--- src/rtl/uart_defs_pkg.sv ---
// ----------------------------------------------------------------------------
// uart_defs : definitions shared by the UART byte receiver and transmitter.
//
// Contents
//   DATA_BITS             data bits per frame (8N1 framing)
//   DEFAULT_CLKS_PER_BIT  clk cycles per bit (50 MHz / 115200 baud)
//   uart_state_t          one-hot frame FSM encoding
//                         (ST_IDLE, ST_START, ST_DATA, ST_PARITY, ST_STOP)
//   parity_mismatch()     even-parity check of a data byte plus its parity bit
// ----------------------------------------------------------------------------
package uart_defs;

  localparam int DATA_BITS            = 8;
  localparam int DEFAULT_CLKS_PER_BIT = 434;

  // One-hot so that any encoding with zero or several bits set is illegal and
  // falls into the FSM default branch.
  typedef enum logic [4:0] {
    ST_IDLE   = 5'b00001,
    ST_START  = 5'b00010,
    ST_DATA   = 5'b00100,
    ST_PARITY = 5'b01000,
    ST_STOP   = 5'b10000
  } uart_state_t;

  // Even parity: the data bits and the parity bit together hold an even
  // number of ones, so a non-zero XOR reduction means the parity is wrong.
  function automatic logic parity_mismatch(input logic [DATA_BITS-1:0] data,
                                           input logic                 par);
    return ^{data, par};
  endfunction

endpackage

--- src/rtl/sync_bit.sv ---
// ----------------------------------------------------------------------------
// sync_bit : multi-flop synchronizer for a single asynchronous input bit.
//
// Parameters
//   SYNC_STAGES  number of flops in the chain (>= 2)
//
// Ports
//   clk_in    input   destination clock
//   rst_n_in  input   asynchronous, active-low reset; every flop resets to 1
//                     (the idle level of a UART line)
//   d         input   asynchronous input bit
//   q         output  synchronized bit, SYNC_STAGES cycles behind d
// ----------------------------------------------------------------------------
module sync_bit #(
  parameter int SYNC_STAGES = 2
) (
  input  logic clk_in,
  input  logic rst_n_in,
  input  logic d,
  output logic q
);

  logic [SYNC_STAGES-1:0] chain;

  always_ff @(posedge clk_in or negedge rst_n_in) begin
    if (!rst_n_in) begin
      chain <= '1;
    end else begin
      chain <= {chain[SYNC_STAGES-2:0], d};
    end
  end

  assign q = chain[SYNC_STAGES-1];

endmodule

--- src/rtl/uart_byte_rx.sv ---
// ----------------------------------------------------------------------------
// uart_byte_rx : asynchronous serial byte receiver (8N1, LSB first).
//
// The rx line is synchronized, a falling edge starts a frame, the start bit is
// re-checked at its mid-point and every following bit is sampled one full bit
// period later, i.e. also at its mid-point. The FSM returns to IDLE at the
// middle of the stop bit, so frames may follow each other with a single stop
// bit.
//
// Build option
//   UART_RX_PARITY_EN  when defined, an even-parity bit is expected between
//                      the data bits and the stop bit, and parity_err_out is
//                      added to the port list.
//
// Parameters
//   CLKS_PER_BIT  clk_in cycles per serial bit (>= 4)
//   SYNC_STAGES   synchronizer depth on rx_in (>= 2)
//
// Ports
//   clk_in          input   system clock
//   rst_n_in        input   asynchronous, active-low reset
//   rx_in           input   raw serial line, idle high, asynchronous
//   data_out        output  last good byte, held until the next good byte
//   valid_out       output  one-cycle pulse when data_out is updated
//   frame_err_out   output  one-cycle pulse when the stop bit samples 0
//   parity_err_out  output  (UART_RX_PARITY_EN only) one-cycle pulse instead
//                           of valid_out when the parity is wrong
//   busy_out        output  high while a frame is being received
// ----------------------------------------------------------------------------
module uart_byte_rx
  import uart_defs::*;
#(
  parameter int CLKS_PER_BIT = DEFAULT_CLKS_PER_BIT,
  parameter int SYNC_STAGES  = 2
) (
  input  logic                 clk_in,
  input  logic                 rst_n_in,
  input  logic                 rx_in,
  output logic [DATA_BITS-1:0] data_out,
  output logic                 valid_out,
  output logic                 frame_err_out,
`ifdef UART_RX_PARITY_EN
  output logic                 parity_err_out,
`endif
  output logic                 busy_out
);

  localparam int CW = $clog2(CLKS_PER_BIT);
  localparam int IW = $clog2(DATA_BITS);

  localparam logic [CW-1:0] CNT_HALF = CW'(CLKS_PER_BIT / 2 - 1);
  localparam logic [CW-1:0] CNT_FULL = CW'(CLKS_PER_BIT - 1);
  localparam logic [IW-1:0] IDX_LAST = IW'(DATA_BITS - 1);

  uart_state_t          state;
  logic [CW-1:0]        cnt;
  logic [IW-1:0]        bit_idx;
  logic [DATA_BITS-1:0] shift_reg;
  logic                 rx_s;
  logic                 rx_prev;
  logic [SYNC_STAGES:0] primed;
  logic                 start_edge;
  logic                 data_tick;
`ifdef UART_RX_PARITY_EN
  logic                 parity_bit;
  logic                 parity_tick;
`endif

  sync_bit #(
    .SYNC_STAGES (SYNC_STAGES)
  ) u_sync (
    .clk_in   (clk_in),
    .rst_n_in (rst_n_in),
    .d        (rx_in),
    .q        (rx_s)
  );

  // The synchronizer comes out of reset holding 1s, so for the first
  // SYNC_STAGES+1 cycles rx_prev may still be showing that reset value rather
  // than a real line sample. Edge detection is held off until then, which
  // keeps a line that is already low at reset release from looking like a
  // start bit.
  assign start_edge = primed[SYNC_STAGES] & rx_prev & ~rx_s;

  assign data_tick = (state == ST_DATA) && (cnt == CNT_FULL);

  // Data-path capture: right shift so the first (LSB) bit ends in bit 0.
  always_ff @(posedge clk_in) begin
    if (data_tick) begin
      shift_reg <= {rx_s, shift_reg[DATA_BITS-1:1]};
    end
  end

`ifdef UART_RX_PARITY_EN
  assign parity_tick = (state == ST_PARITY) && (cnt == CNT_FULL);

  always_ff @(posedge clk_in) begin
    if (parity_tick) begin
      parity_bit <= rx_s;
    end
  end
`endif

  // Frame FSM, baud counter and registered outputs.
  always_ff @(posedge clk_in or negedge rst_n_in) begin
    if (!rst_n_in) begin
      state          <= ST_IDLE;
      cnt            <= '0;
      bit_idx        <= '0;
      data_out       <= '0;
      valid_out      <= 1'b0;
      frame_err_out  <= 1'b0;
`ifdef UART_RX_PARITY_EN
      parity_err_out <= 1'b0;
`endif
      busy_out       <= 1'b0;
      rx_prev        <= 1'b1;
      primed         <= '0;
    end else begin
      valid_out      <= 1'b0;
      frame_err_out  <= 1'b0;
`ifdef UART_RX_PARITY_EN
      parity_err_out <= 1'b0;
`endif
      rx_prev        <= rx_s;
      primed         <= {primed[SYNC_STAGES-1:0], 1'b1};

      case (state)
        ST_IDLE: begin
          cnt <= '0;
          if (start_edge) begin
            state    <= ST_START;
            busy_out <= 1'b1;
          end
        end

        // Mid-point of the start bit: a line that is high again was a glitch.
        ST_START: begin
          if (cnt == CNT_HALF) begin
            cnt <= '0;
            if (!rx_s) begin
              state   <= ST_DATA;
              bit_idx <= '0;
            end else begin
              state    <= ST_IDLE;
              busy_out <= 1'b0;
            end
          end else begin
            cnt <= cnt + CW'(1);
          end
        end

        ST_DATA: begin
          if (cnt == CNT_FULL) begin
            cnt     <= '0;
            bit_idx <= bit_idx + IW'(1);
            if (bit_idx == IDX_LAST) begin
`ifdef UART_RX_PARITY_EN
              state <= ST_PARITY;
`else
              state <= ST_STOP;
`endif
            end
          end else begin
            cnt <= cnt + CW'(1);
          end
        end

`ifdef UART_RX_PARITY_EN
        ST_PARITY: begin
          if (cnt == CNT_FULL) begin
            cnt   <= '0;
            state <= ST_STOP;
          end else begin
            cnt <= cnt + CW'(1);
          end
        end
`endif

        // Mid-point of the stop bit: deliver the byte or flag the error and
        // go straight back to IDLE so the next start edge is not missed.
        ST_STOP: begin
          if (cnt == CNT_FULL) begin
            cnt      <= '0;
            state    <= ST_IDLE;
            busy_out <= 1'b0;
            if (!rx_s) begin
              frame_err_out <= 1'b1;
`ifdef UART_RX_PARITY_EN
            end else if (parity_mismatch(shift_reg, parity_bit)) begin
              parity_err_out <= 1'b1;
`endif
            end else begin
              data_out  <= shift_reg;
              valid_out <= 1'b1;
            end
          end else begin
            cnt <= cnt + CW'(1);
          end
        end

        default: begin
          state    <= ST_IDLE;
          cnt      <= '0;
          busy_out <= 1'b0;
        end
      endcase
    end
  end

endmodule

--- config.mk ---
export PLATFORM = ihp-sg13g2
export DESIGN_NAME = uart_byte_rx
export DESIGN_NICKNAME = d
export VERILOG_FILES = /design/src/rtl/uart_defs_pkg.sv /design/src/rtl/sync_bit.sv /design/src/rtl/uart_byte_rx.sv
export SDC_FILE = /design/constraint.sdc
export NUM_CORES = 1
export LEC_CHECK = 0
export ABC_AREA = 0
export ABC_CLOCK_PERIOD_IN_PS = 2400
export BUFFER_PORTS_ARGS = -buffer_cell sg13g2_buf_2
export CORE_MARGIN = 18
export CORE_UTILIZATION = 60
export CTS_CLUSTER_DIAMETER = 200
export CTS_CLUSTER_SIZE = 6
export DETAILED_ROUTE_END_ITERATION = 16
export HOLD_SLACK_MARGIN = 0.1
export PLACE_DENSITY = 0.83
export SETUP_SLACK_MARGIN = 0.5
export SLEW_MARGIN = 0
export SYNTH_ARGS = -nofsm -noshare
export SYNTH_HDL_FRONTEND = slang
export SYNTH_SLANG_ARGS = --single-unit
export TNS_END_PERCENT = 30
--- constraint.sdc ---
create_clock -name clk_in -period 2.4 [get_ports clk_in]
set_clock_uncertainty 0.15 [all_clocks]
set_input_delay 0.48 -clock clk_in [delete_from_list [all_inputs] [get_ports clk_in]]
set_output_delay 0.48 -clock clk_in [all_outputs]
set_load 0.05 [all_outputs]
### Word level (Yosys, flattened, before mapping)

Index checks and enable logic that the tools add are counted.

* register bits after elaboration: 42
* output and inout port bits: 11
* word-level logic and storage cells: 63
* input bits: 3

* reductions and logical operators: 7
* muxes and demuxes: 25
* add/subtract/negate cells: 2
* bitwise logic cells: 4
* equal/unequal tests: 14

Operator list (number)
* 5-bit 2-to-1 mux: 5
* 5-bit case mux with 4 select lines: 1
* 9-bit 2-to-1 mux: 2
* 9-bit case mux with 2 select lines: 1
* 3-bit 2-to-1 mux: 4
* 1-bit 2-to-1 mux: 10
* 5-bit AND reduction: 2
* 9-bit by 1-bit adder with 9-bit output, second input constant: 1
* 9-bit by 8-bit == test with 1-bit output, second input constant: 1
* 9-bit == test, second input constant: 1
* 2-bit != test, second input constant: 4
* 2-bit by 1-bit != test with 1-bit output, second input constant: 3
* 3-bit case mux with 2 select lines: 1
* 5-bit by 1-bit == test with 1-bit output, second input constant: 1
* 5-bit by 2-bit == test with 1-bit output, second input constant: 1
* 5-bit by 3-bit == test with 1-bit output, second input constant: 1
* 5-bit == test, second input constant: 1
* 1-bit case mux with 4 select lines: 1
* 4-bit AND reduction: 1
* 3-bit by 1-bit adder with 3-bit output, second input constant: 1
* 3-bit == test, second input constant: 1
* 3-bit AND reduction: 1
* 1-bit bitwise AND: 2
* 1-bit NOT: 2
* other kinds (3): 3

### Logic depth before layout (Yosys ltp)

Gate-level depths: netlist (run 1).

* depth in word-level cells: 4
* depth in mapped cells: 6
* depth with buffers taken out: 5

### By module

Synthesis (run 1) repeated with hierarchy kept, for this count alone.

* cell total of the unflattened synthesis: 150
* area, all modules: 3180.6 um^2

By module, submodules not included
* uart_byte_rx: sequential area each 1910.6 um^2, instances 1, cells each 146, area an instance 3068.2 um^2
* sync_bit: sequential area each 98.0 um^2, instances 1, cells each 4, area an instance 112.5 um^2

### Least setup slack after synthesis (run 1)

No wires, ideal clock.

* path kind: register to register
* start: reg cnt[0]
* end: reg busy_out
* period minus slack after synthesis: 1.347 ns
* setup slack: 1.053 ns
* arrival: 1.073 ns
* cell stages (with the launch flop): 6
* required time: 2.126 ns
* library setup time: 0.124 ns
* buffers on the path: 0
* cells stage by stage: dfrbpq_1 -> and3_1 -> nand4_1 -> nor2b_1 -> nor4_2 -> mux2_2

* cells in the longest elaborated chain, start to end: 3
* elaborated cells on any way between the ends: 5
* those cells by class: eq/ne (4); reduce/logical (1)

RTL lines
* start, declared: line uart_byte_rx.sv:56 `logic [CW-1:0] cnt;`
* start signal, assigned: line uart_byte_rx.sv:149 `cnt <= cnt + CW'(1);`
* start signal, assigned: line uart_byte_rx.sv:165 `cnt <= cnt + CW'(1);`
* start signal, assigned: line uart_byte_rx.sv:198 `cnt <= cnt + CW'(1);`
* 9-bit == test or 9-bit by 8-bit == test with 1-bit output (tied branches): line uart_byte_rx.sv:183, uart_byte_rx.sv:139
* 2-bit != test (no line)
* 5-bit AND reduction (no line) *
* end signal, assigned: line uart_byte_rx.sv:146 `busy_out <= 1'b0;`
* end signal, assigned: line uart_byte_rx.sv:186 `busy_out <= 1'b0;`
* end signal, assigned: line uart_byte_rx.sv:205 `busy_out <= 1'b0;`
* end, declared: line uart_byte_rx.sv:45 `output logic busy_out`

Mark *: on every way between the ends. The rest lies on a longest branch, timed or not.
A chain may end at the register's enable or synchronous reset.

### Worst setup path in the final report (run 1)

* start: reg cnt[0]
* end: reg data_out[3]

* cells in the longest elaborated chain, start to end: 2

RTL lines
* 9-bit == test: line uart_byte_rx.sv:183 `if (cnt == CNT_FULL) begin`
* 3-bit AND reduction (no line)
* end signal, assigned: line uart_byte_rx.sv:194 `data_out <= shift_reg;`
* end, declared: line uart_byte_rx.sv:39 `output logic [DATA_BITS-1:0] data_out,`

No other way between the ends.

==> summary.txt, run 1 <==
synthesis-to-finish area growth -> 13.2%
leading register cell type out of synthesis -> dfrbpq_1
die area -> 11,900 um2
Final Worst Setup Slack -> 0.726 ns
Crit path max-delay family -> simple AND/OR/NAND/NOR gates
DRC -> 0
crit end category -> register
Post-CTS Setup Bufs -> 0
kind of critical path -> reg2reg
CP Cell Sequence -> and3_1 -> nand4_1 -> nor3_2 -> buf_1 -> mux2_1
Clk Latency, worst-skew pair -> 0.23 ns
critical path fanouts, max -> 7
CP bufs+invs -> 1
Total Negative Setup Slacks -> 0 ns
Synth cell types -> 29
IO Pins -> 14
crit path launch type -> register
Core Box Area -> 5210 um2
hold violation total from the final report -> 0
fraction of layout cells with a size suffix above 1 -> 13.1%
Pwr Total -> 1.52 mW
status -> complete, no violations
number of H-tree levels -> 3
clk sinks -> 41
Initial Utilization -> 61.4%
final wirelength -> 4430 um
max incr delay on CP -> 0.31 ns
vias after detailed routing -> 1,163
pins over their fanout limit -> 0
Die Span X -> 109 um
first-pass GRT wire length -> 7210 um
Tapcells -> 0
Yosys top cell area share -> 62.9%
hpwl dp -> 3280 um
Final Setup Violations -> 0
Num CTS Buffers -> 9
critical path arrival -> 1.63 ns
I/O Buffers -> 13
most area-hungry cell type in the Yosys netlist -> dfrbpq_1
nets -> 189
clock tree root driver cell -> buf_4
Synth top cells by count -> 41 x dfrbpq_1, 16 x mux2_1, 11 x nor2_1
GP Congestion -> 0.460
mapped cell area -> 3200 um2
placed cells -> 172
utilization after layout -> 69.5%
DR vias/cell -> 6.09
initial antenna violation count -> 0
Pleak -> 120 nW
Antenna Cells -> 0
Seq cells post-synth -> 41
CTS tree -> done
Avg Inst Size Synth -> 21.7 um2
RSZ-0062 raised after global routing -> false
ANT nets after route -> 0
PwrDens -> 422 nW/um2
drt wl/cell -> 23.2 um
post-route minimum period -> 1.67 ns
Fillers -> 236
largest net degree at the start of global routing -> 9
DR pass1 iterations -> 4
worst endpoint required time -> 2.36 ns
Yosys Warn Count -> 1
synth top area cells -> dfrbpq_1 63%, mux2_1 9.1%, nor2_1 2.5%
slowest CP cell -> nand4_1
clock slew at reported path FFs -> 0.05 ns
gr ovfl total -> 0
maximum clock path buffer count -> 2
Mapped Cells -> 147
most common cell in the netlist -> dfrbpq_1
IR drop worst, VDD -> 1.77 mV
fin cells -> 191
Least-Margin Pin Slew -> 0.332 ns
GRT Total Usage -> 5.63%
pins over their slew limit -> 0
DRT iter0 DRCs -> 80
worst hold path class -> reg2reg
number of flip-flops in the largest register -> 9
chip height -> 109 um
vias in the first global route -> 1,165
fmax -> 597 MHz
Final period util -> 69.8%
Rows -> 19
Slew HR -> 86.8%
Max Cap Viol -> 0
Seq/Total Area, Yosys -> 62.9%
pre-CTS WS -> 0.649 ns
-- layer usage --
| metal | global-route usage (%) | share of wire, % | vias to the layer above | routed length [um] |
|---|---|---|---|---|
| Metal1 | - | - | 615 | - |
| Metal3 | 7.90 | 42 | 21 | 1850 |
| Metal5 | 0 | 0 | - | 0 |
| Metal2 | 15.7 | 56 | 527 | 2480 |
| Metal4 | 0 | 2.1 | 0 | 95 |
-- final cells by class --
type | instances | area, um2 | area share, %
Clock buffer | 9 | 131 | 3.61
Clock inverter | 7 | 38.1 | 1.05
Inverter | 5 | 27.2 | 0.753
Multi-Input combinational cell | 98 | 1140 | 31.4
Sequential cell | 41 | 2010 | 55.5
Tie cell | 9 | 65.3 | 1.81
Timing Repair Buffer | 22 | 210 | 5.82
-- metrics by stage --
stage	hold slack, ns	instance area, um2
after floorplan	0.0336	3250
after global placement	0.0346	3390
after detailed placement	0.0361	3390
after CTS	0.141	3610
after global routing	0.174	3620
final	0.157	3620
-- kinds of logic after synthesis --
| family | share of synthesized area [%] |
|---|---|
| buffers and inverters | 1.59 |
| and+or+nand+nor | 17.2 |
| xor gates and xnor gates | 3.63 |
| other | 0.227 |
| muxes | 9.71 |
| AOI/OAI and AO/OA | 4.77 |
| DFF | 62.9 |
-- cell usage in the layout (no fill, tap or decap), drive strengths merged --
| cell | instances |
|---|---|
| or3 | 2 |
| dlygate4sd3 | 3 |
| nand2 | 7 |
| and4 | 1 |
| xor2 | 3 |
| nand2b | 4 |
| and3 | 1 |
| nor4 | 5 |
| xnor2 | 5 |
| mux2 | 17 |
| nor3 | 3 |
| nand4 | 2 |
| or2 | 1 |
| a22oi | 1 |
| a21oi | 6 |
| a21o | 4 |
| and2 | 7 |
| nand3b | 3 |
| buf | 28 |
| tiehi | 9 |
| inv | 12 |
| nor2b | 6 |
| nor2 | 11 |
| o21ai | 4 |
| nand3 | 4 |
| or4 | 1 |
| dfrbpq | 41 |
-- worst paths after layout --
kind / startpoint / endpoint / slack [ns] / depth (start not counted)
worst max-delay path: cnt[0]$_DFF_PN0_ / data_out[3]$_DFFE_PN0P_ / 0.73 / 5
worst min-delay path: u_sync.chain[1]$_DFF_PN1_ / rx_prev$_DFF_PN1_ / 0.16 / 0
worst max register to register: cnt[0]$_DFF_PN0_ / data_out[3]$_DFFE_PN0P_ / 0.73 / 5
worst min register to register: u_sync.chain[1]$_DFF_PN1_ / rx_prev$_DFF_PN1_ / 0.16 / 0
max in group asynchronous: rst_n_in / data_out[5]$_DFFE_PN0P_ / 1.27 / 3
min in group asynchronous: rst_n_in / cnt[4]$_DFF_PN0_ / 0.33 / 1
-- repair_timing --
action / 4_1_cts / 5_1_grt
hold buffers: 3 / 0
resized for setup: 0 / 1
hold endpoints to repair: 3 / 0
endpoints found under the setup margin: 0 / 2
-- report_power, final --
part / total, mW / internal (mW) / switching, mW
clock: 0.297 / 0.146 / 0.151
sequential: 1.02 / 0.984 / 0.0310
combinational: 0.212 / 0.0989 / 0.113
total: 1.52 / 1.23 / 0.295
No activity file was read; power rests on OpenSTA's default activity.
==> inputs of run 2 (changes only) <==
- ABC_AREA: 0 -> 1
- ABC_CLOCK_PERIOD_IN_PS: 2400 -> 1690
- CORE_UTILIZATION: 60 -> 58
- PLACE_DENSITY: 0.83 -> 0.8
- clock period: 2.4 -> 1.69 ns (I/O delays scaled with it)
==> run 2 against run 1 <==
Final area is 14% higher. Combinational power is 98% higher. Setup slack lost 0.26 ns. Critical endpoint is now cnt[8]$_DFF_PN0_.
==> summary.txt, run 2 <==
crit end category -> register
leading register cell type out of synthesis -> dfrbpq_1
Metal3 Track Usage GR -> 8.69%
Final Instance Area -> 4130 um2
nets -> 278
Initial Utilization -> 59.1%
pins over their fanout limit -> 0
critical path fanouts, max -> 5
Num CTS Buffers -> 9
Yosys Warn Count -> 1
largest net degree at the start of global routing -> 9
DRT iter0 DRCs -> 138
crit path launch type -> register
Final period util -> 72.3%
Final Setup Violations -> 0
initial antenna violation count -> 0
Metal2 wire length -> 2890 um
hold violation total from the final report -> 0
commonest non-fill, non-tap cell in the layout -> nand2_1
first-pass GRT wire length -> 8260 um
I/O Buffers -> 13
number of H-tree levels -> 3
pins over their slew limit -> 0
DR WL Metal3 -> 2130 um
Synth cell types -> 23
final wirelength -> 5190 um
PwrDens -> 556 nW/um2
worst endpoint required time -> 1.64 ns
most area-hungry cell type in the Yosys netlist -> dfrbpq_1
Core Box Area -> 5770 um2
number of flip-flops in the largest register -> 9
IR drop worst, VDD -> 8.28 mV
Yosys top cell area share -> 58.9%
Max Cap Viol -> 0
busiest layer in global routing -> Metal2
fraction of layout cells with a size suffix above 1 -> 25.4%
hold_sp -> u_sync.chain[1]$_DFF_PN1_
post-route minimum period -> 1.22 ns
DR vias/cell -> 5.46
CP Cell Sequence -> buf_1 -> nand2_2 -> nor2_2 -> nand2_2 -> nor2_2 -> buf_1 -> nand3_1 -> nand2_1 -> a21oi_1
clk sinks -> 41
status -> complete, no violations
RR Startpoint -> cnt[1]$_DFF_PN0_
Seq cells post-synth -> 41
chip height -> 113 um
vias after detailed routing -> 1,529
fmax -> 819 MHz
IO Pins -> 14
DRC -> 0
slowest CP cell -> dfrbpq_2
die area -> 12,700 um2
vias in the first global route -> 1,439
worst hold path class -> reg2reg
Total Negative Setup Slacks -> 0 ns
Synth top cells by count -> 41 x dfrbpq_1, 40 x nand2_1, 28 x inv_1
Crit. Startpoint -> cnt[1]$_DFF_PN0_
CP bufs+invs -> 2
Clk Latency, worst-skew pair -> 0.22 ns
Die Span X -> 113 um
most frequent cells in the layout -> 36 x nand2_1, 34 x dfrbpq_1, 33 x inv_1
synthesis-to-finish area growth -> 21.0%
Area after DPL -> 3580 um2
clock slew at reported path FFs -> 0.04 ns
hpwl dp -> 3500 um
Metal4 usage -> 0%
Pleak -> 127 nW
Metal4 WL -> 169 um
Avg Inst Size Synth -> 16.5 um2
clock tree root driver cell -> buf_4
Metal2 Track Usage GR -> 15.8%
Mapped Cells -> 207
RSZ-0062 raised after global routing -> true
Antenna Cells -> 0
drt wl/cell -> 18.5 um
gr ovfl total -> 0
mapped cell area -> 3410 um2
most common cell in the netlist -> dfrbpq_1
Crit path max-delay family -> simple AND/OR/NAND/NOR gates
GP Congestion -> 0.455
max incr delay on CP -> 0.20 ns
Hold Slack -> 0.106 ns
ANT nets after route -> 0
Least-Margin Pin Slew -> 0.242 ns
CTS tree -> done
critical path arrival -> 1.17 ns
kind of critical path -> reg2reg
reg2reg setup slack -> 0.47 ns
Slew HR -> 90.4%
synth top area cells -> dfrbpq_1 59%, nand2_1 8.5%, nor2_1 4.7%
DR pass1 iterations -> 4
maximum clock path buffer count -> 2
Rows -> 20
Seq/Total Area, Yosys -> 58.9%
Tapcells -> 0
GRT Total Usage -> 5.90%
run 2: cell types whose count changed after synthesis, sizes merged, moves of 4 or more:
cell    before  now
nand2        7   49
nor4         5    0
nor2b        6    2
nand3        4   10
and2         7    1
o21ai        4   16
nor3         3   11
nand2b       4    0
inv          5   31
nor2        11   26
a21o         4    0
xnor2        5    1
nand4        2    7
mux2        17    0
run 2: kinds of logic after synthesis:
| kind of cell | count (synthesis) | synth area share, % |
|---|---|---|
| AOI/OAI and AO/OA | 20 | 5.32 |
| other | 1 | 0.213 |
| xor gates and xnor gates | 2 | 0.852 |
| and+or+nand+nor | 108 | 27.2 |
| buffers and inverters | 35 | 7.45 |
| DFF | 41 | 58.9 |
run 2: through the flow:
stage	util [%]	std cells	power (mW)	worst slack, ns
global placement	62.1	234	1.80	0.432
CTS	67.2	260	2.25	0.461
floorplan	-	215	1.74	0.605
finish	71.5	280	2.30	0.469
global route	71.5	280	2.40	0.385
detailed placement	62.1	234	1.82	0.412
run 2: timing repair:
| item | 4_1_cts | 5_1_grt |
|---|---|---|
| pin swaps | 3 | 16 |
| hold endpoints to repair | 4 | 0 |
| setup buffers | 6 | 20 |
| gates resized for setup | 8 | 21 |
| hold buffers | 4 | 0 |
| endpoints found under the setup margin | 18 | 30 |
run 2: worst register-to-register path: stages (launching register included):
cell and delay (ns):
dfrbpq_2 0.20, buf_1 0.09, nand2_2 0.07, nor2_2 0.10, nand2_2 0.08, nor2_2 0.13
buf_1 0.10, nand3_1 0.07, nand2_1 0.05, a21oi_1 0.06
run 2: final timing paths:
| check | to | cells after the start |
|---|---|---|
| max reg2reg | cnt[8]$_DFF_PN0_ | 9 |
| min in group asynchronous | cnt[7]$_DFF_PN0_ | 1 |
| min | rx_prev$_DFF_PN1_ | 0 |
| max | cnt[8]$_DFF_PN0_ | 9 |
| max in group asynchronous | bit_idx[1]$_DFFE_PN0P_ | 3 |
| min reg2reg | rx_prev$_DFF_PN1_ | 0 |
run 2: final cells by class:
cell class,instances,area [um2]
Timing Repair Buffer,53,506
Inverter,31,181
Tie cell,9,65.3
Sequential cell,41,2020
Multi-Input combinational cell,130,1180
Clock inverter,7,38.1
Clock buffer,9,131
Fill cell,267,1640
run 2: power by group:
| part | switching (mW) | internal, mW | total, mW |
|---|---|---|---|
| Sequential | 0.0356 | 1.42 | 1.45 |
| Clock | 0.215 | 0.208 | 0.423 |
| Combinational | 0.249 | 0.171 | 0.420 |
| Total | 0.500 | 1.80 | 2.30 |
run 2: routing by layer:
metal	vias up	part of all wire (%)
Metal5	-	0
Metal4	0	3.3
Metal3	46	41
Metal2	663	56
Metal1	820	-
==> inputs of run 3 (changes only) <==
- ABC_CLOCK_PERIOD_IN_PS: 1690 -> 1200
- clock period: 1.69 -> 1.2 ns (I/O delays scaled with it)
==> run 3 against run 2 <==
The flow now finishes with violations (hold timing). Critical path type unchanged. Final area is 1.1% lower. Largest cell class unchanged. Via count decreased by 8.1%. Critical path depth shrank 3.
==> summary.txt, run 3 (synthesized netlist as in run 2, its figures left out) <==
commonest non-fill, non-tap cell in the layout -> nand2_1
chip height -> 113 um
I/O Buffers -> 13
most frequent cells in the layout -> 36 x nand2_1, 35 x inv_1, 27 x dfrbpq_1
hold depth -> 2
Num CTS Buffers -> 9
Max Cap Viol -> 0
failing checks -> hold timing
Least-Margin Pin Slew -> 0.205 ns
fraction of layout cells with a size suffix above 1 -> 26.2%
reg2reg setup slack -> 0.05 ns
CTS tree -> done
drt wl/cell -> 18.0 um
DR pass1 iterations -> 4
post-route minimum period -> 1.15 ns
DRT iter0 DRCs -> 83
R2R cell count -> 6
CP bufs+invs -> 1
clock slew at reported path FFs -> 0.05 ns
gr ovfl total -> 0
largest net degree at the start of global routing -> 9
hold violation total from the final report -> 1
nets -> 265
Crit path max-delay family -> simple AND/OR/NAND/NOR gates
Rows -> 20
Clk Latency, worst-skew pair -> 0.22 ns
PwrDens -> 778 nW/um2
Tapcells -> 0
ANT nets after route -> 0
Antenna Cells -> 0
number of H-tree levels -> 3
Hold Slack -> -0.0333 ns
utilization after layout -> 70.8%
critical path fanouts, max -> 8
fmax -> 867 MHz
Slew HR -> 91.8%
Final Instance Area -> 4080 um2
Reg-to-Reg End -> data_out[5]$_DFFE_PN0P_
Total Negative Setup Slacks -> 0 ns
RSZ-0062 raised after global routing -> true
clk sinks -> 41
worst endpoint required time -> 1.14 ns
Pleak -> 129 nW
die area -> 12,700 um2
status -> finished, violations left
hpwl dp -> 3520 um
kind of critical path -> reg2reg
Pwr Total -> 3.18 mW
worst hold path class -> in2reg
synthesis-to-finish area growth -> 19.7%
crit path launch type -> register
IR drop worst, VDD -> 8.83 mV
Final Setup Violations -> 0
DRC -> 0
crit end category -> register
Final period util -> 96.1%
DR vias/cell -> 5.26
GRT Total Usage -> 5.76%
RR Startpoint -> cnt[3]$_DFF_PN0_
initial antenna violation count -> 0
Die Span X -> 113 um
pins over their slew limit -> 0
final wirelength -> 4800 um
Initial Utilization -> 59.1%
vias after detailed routing -> 1,405
IO Pins -> 14
maximum clock path buffer count -> 2
hold_sp -> rx_in
CP Cell Sequence -> nor2_2 -> nand3_1 -> nor3_2 -> nand3_1 -> buf_4 -> o21ai_1
max incr delay on CP -> 0.21 ns
GP Congestion -> 0.454
Min-Delay Endpoint -> u_sync.chain[0]$_DFF_PN1_
pins over their fanout limit -> 0
Core Box Area -> 5770 um2
slowest CP cell -> dfrbpq_2
first-pass GRT wire length -> 7820 um
number of flip-flops in the largest register -> 9
vias in the first global route -> 1,391
clock tree root driver cell -> buf_4
cell mode on critical path -> nand3_1
Area after DPL -> 3660 um2
critical path arrival -> 1.09 ns
run 3: changes by cell type in the layout (fill, tap and decap cells not counted), sizes merged:
cell         delta
dlygate4sd3     -4
buf             -9
run 3: cell type report:
cell class,count,area [um2]
clock buffers,9,131
clock inverters,7,38.1
fillers,275,1690
inverters,31,178
multi-input cells,130,1170
flip-flops and latches,41,2030
tie cells,9,65.3
repair buffers,40,464
run 3: routing by layer:
layer | GRT usage [%] | wire length, um
Metal2 | 14.7 | 2730
Metal3 | 9.01 | 2000
Metal4 | 0 | 67
Metal5 | 0 | 0
run 3: repair_timing:
action,in CTS,in global routing
gates resized for setup,4,32
endpoints found under the setup margin,46,46
pin swaps,2,6
setup buffers,5,5
endpoints found under the hold margin,5,5
run 3: how the worst max path moves through the flow:
| stage | start | endpoint | cells after the start |
|---|---|---|---|
| global route | cnt[6]$_DFF_PN0_ | data_out[6]$_DFFE_PN0P_ | 6 |
| detailed placement | state[1]$_DFFE_PN0P_ | data_out[0]$_DFFE_PN0P_ | 6 |
| global placement | cnt[3]$_DFF_PN0_ | shift_reg[0]$_DFFE_PP_ | 7 |
| CTS | cnt[2]$_DFF_PN0_ | data_out[5]$_DFFE_PN0P_ | 6 |
| finish | cnt[3]$_DFF_PN0_ | data_out[5]$_DFFE_PN0P_ | 6 |
| floorplan | cnt[3]$_DFF_PN0_ | data_out[0]$_DFFE_PN0P_ | 7 |
run 3: per-stage QoR:
| step | cells | hold slack, ns | worst slack (ns) |
|---|---|---|---|
| 4_1_cts | 262 | -0.0462 | 0.0323 |
| 3_3_place_gp | 241 | 0.0341 | 0.0228 |
| 6_report | 267 | -0.0333 | 0.0466 |
| 2_1_floorplan | 215 | 0.0336 | 0.122 |
| 3_5_place_dp | 241 | 0.0374 | -0.0251 |
| 5_1_grt | 267 | -0.0525 | -0.0672 |
run 3: where the power goes:
| group | switching (mW) | internal, mW | total, mW |
|---|---|---|---|
| logic | 0.326 | 0.201 | 0.527 |
| clock network | 0.310 | 0.293 | 0.603 |
| registers | 0.0495 | 2.00 | 2.05 |
run 3: worst reg2reg max path, stage by stage (launching register included):
cell and delay (ns):
dfrbpq_2 0.21, nor2_2 0.06, nand3_1 0.09, nor3_2 0.11
nand3_1 0.17, buf_4 0.14, o21ai_1 0.09
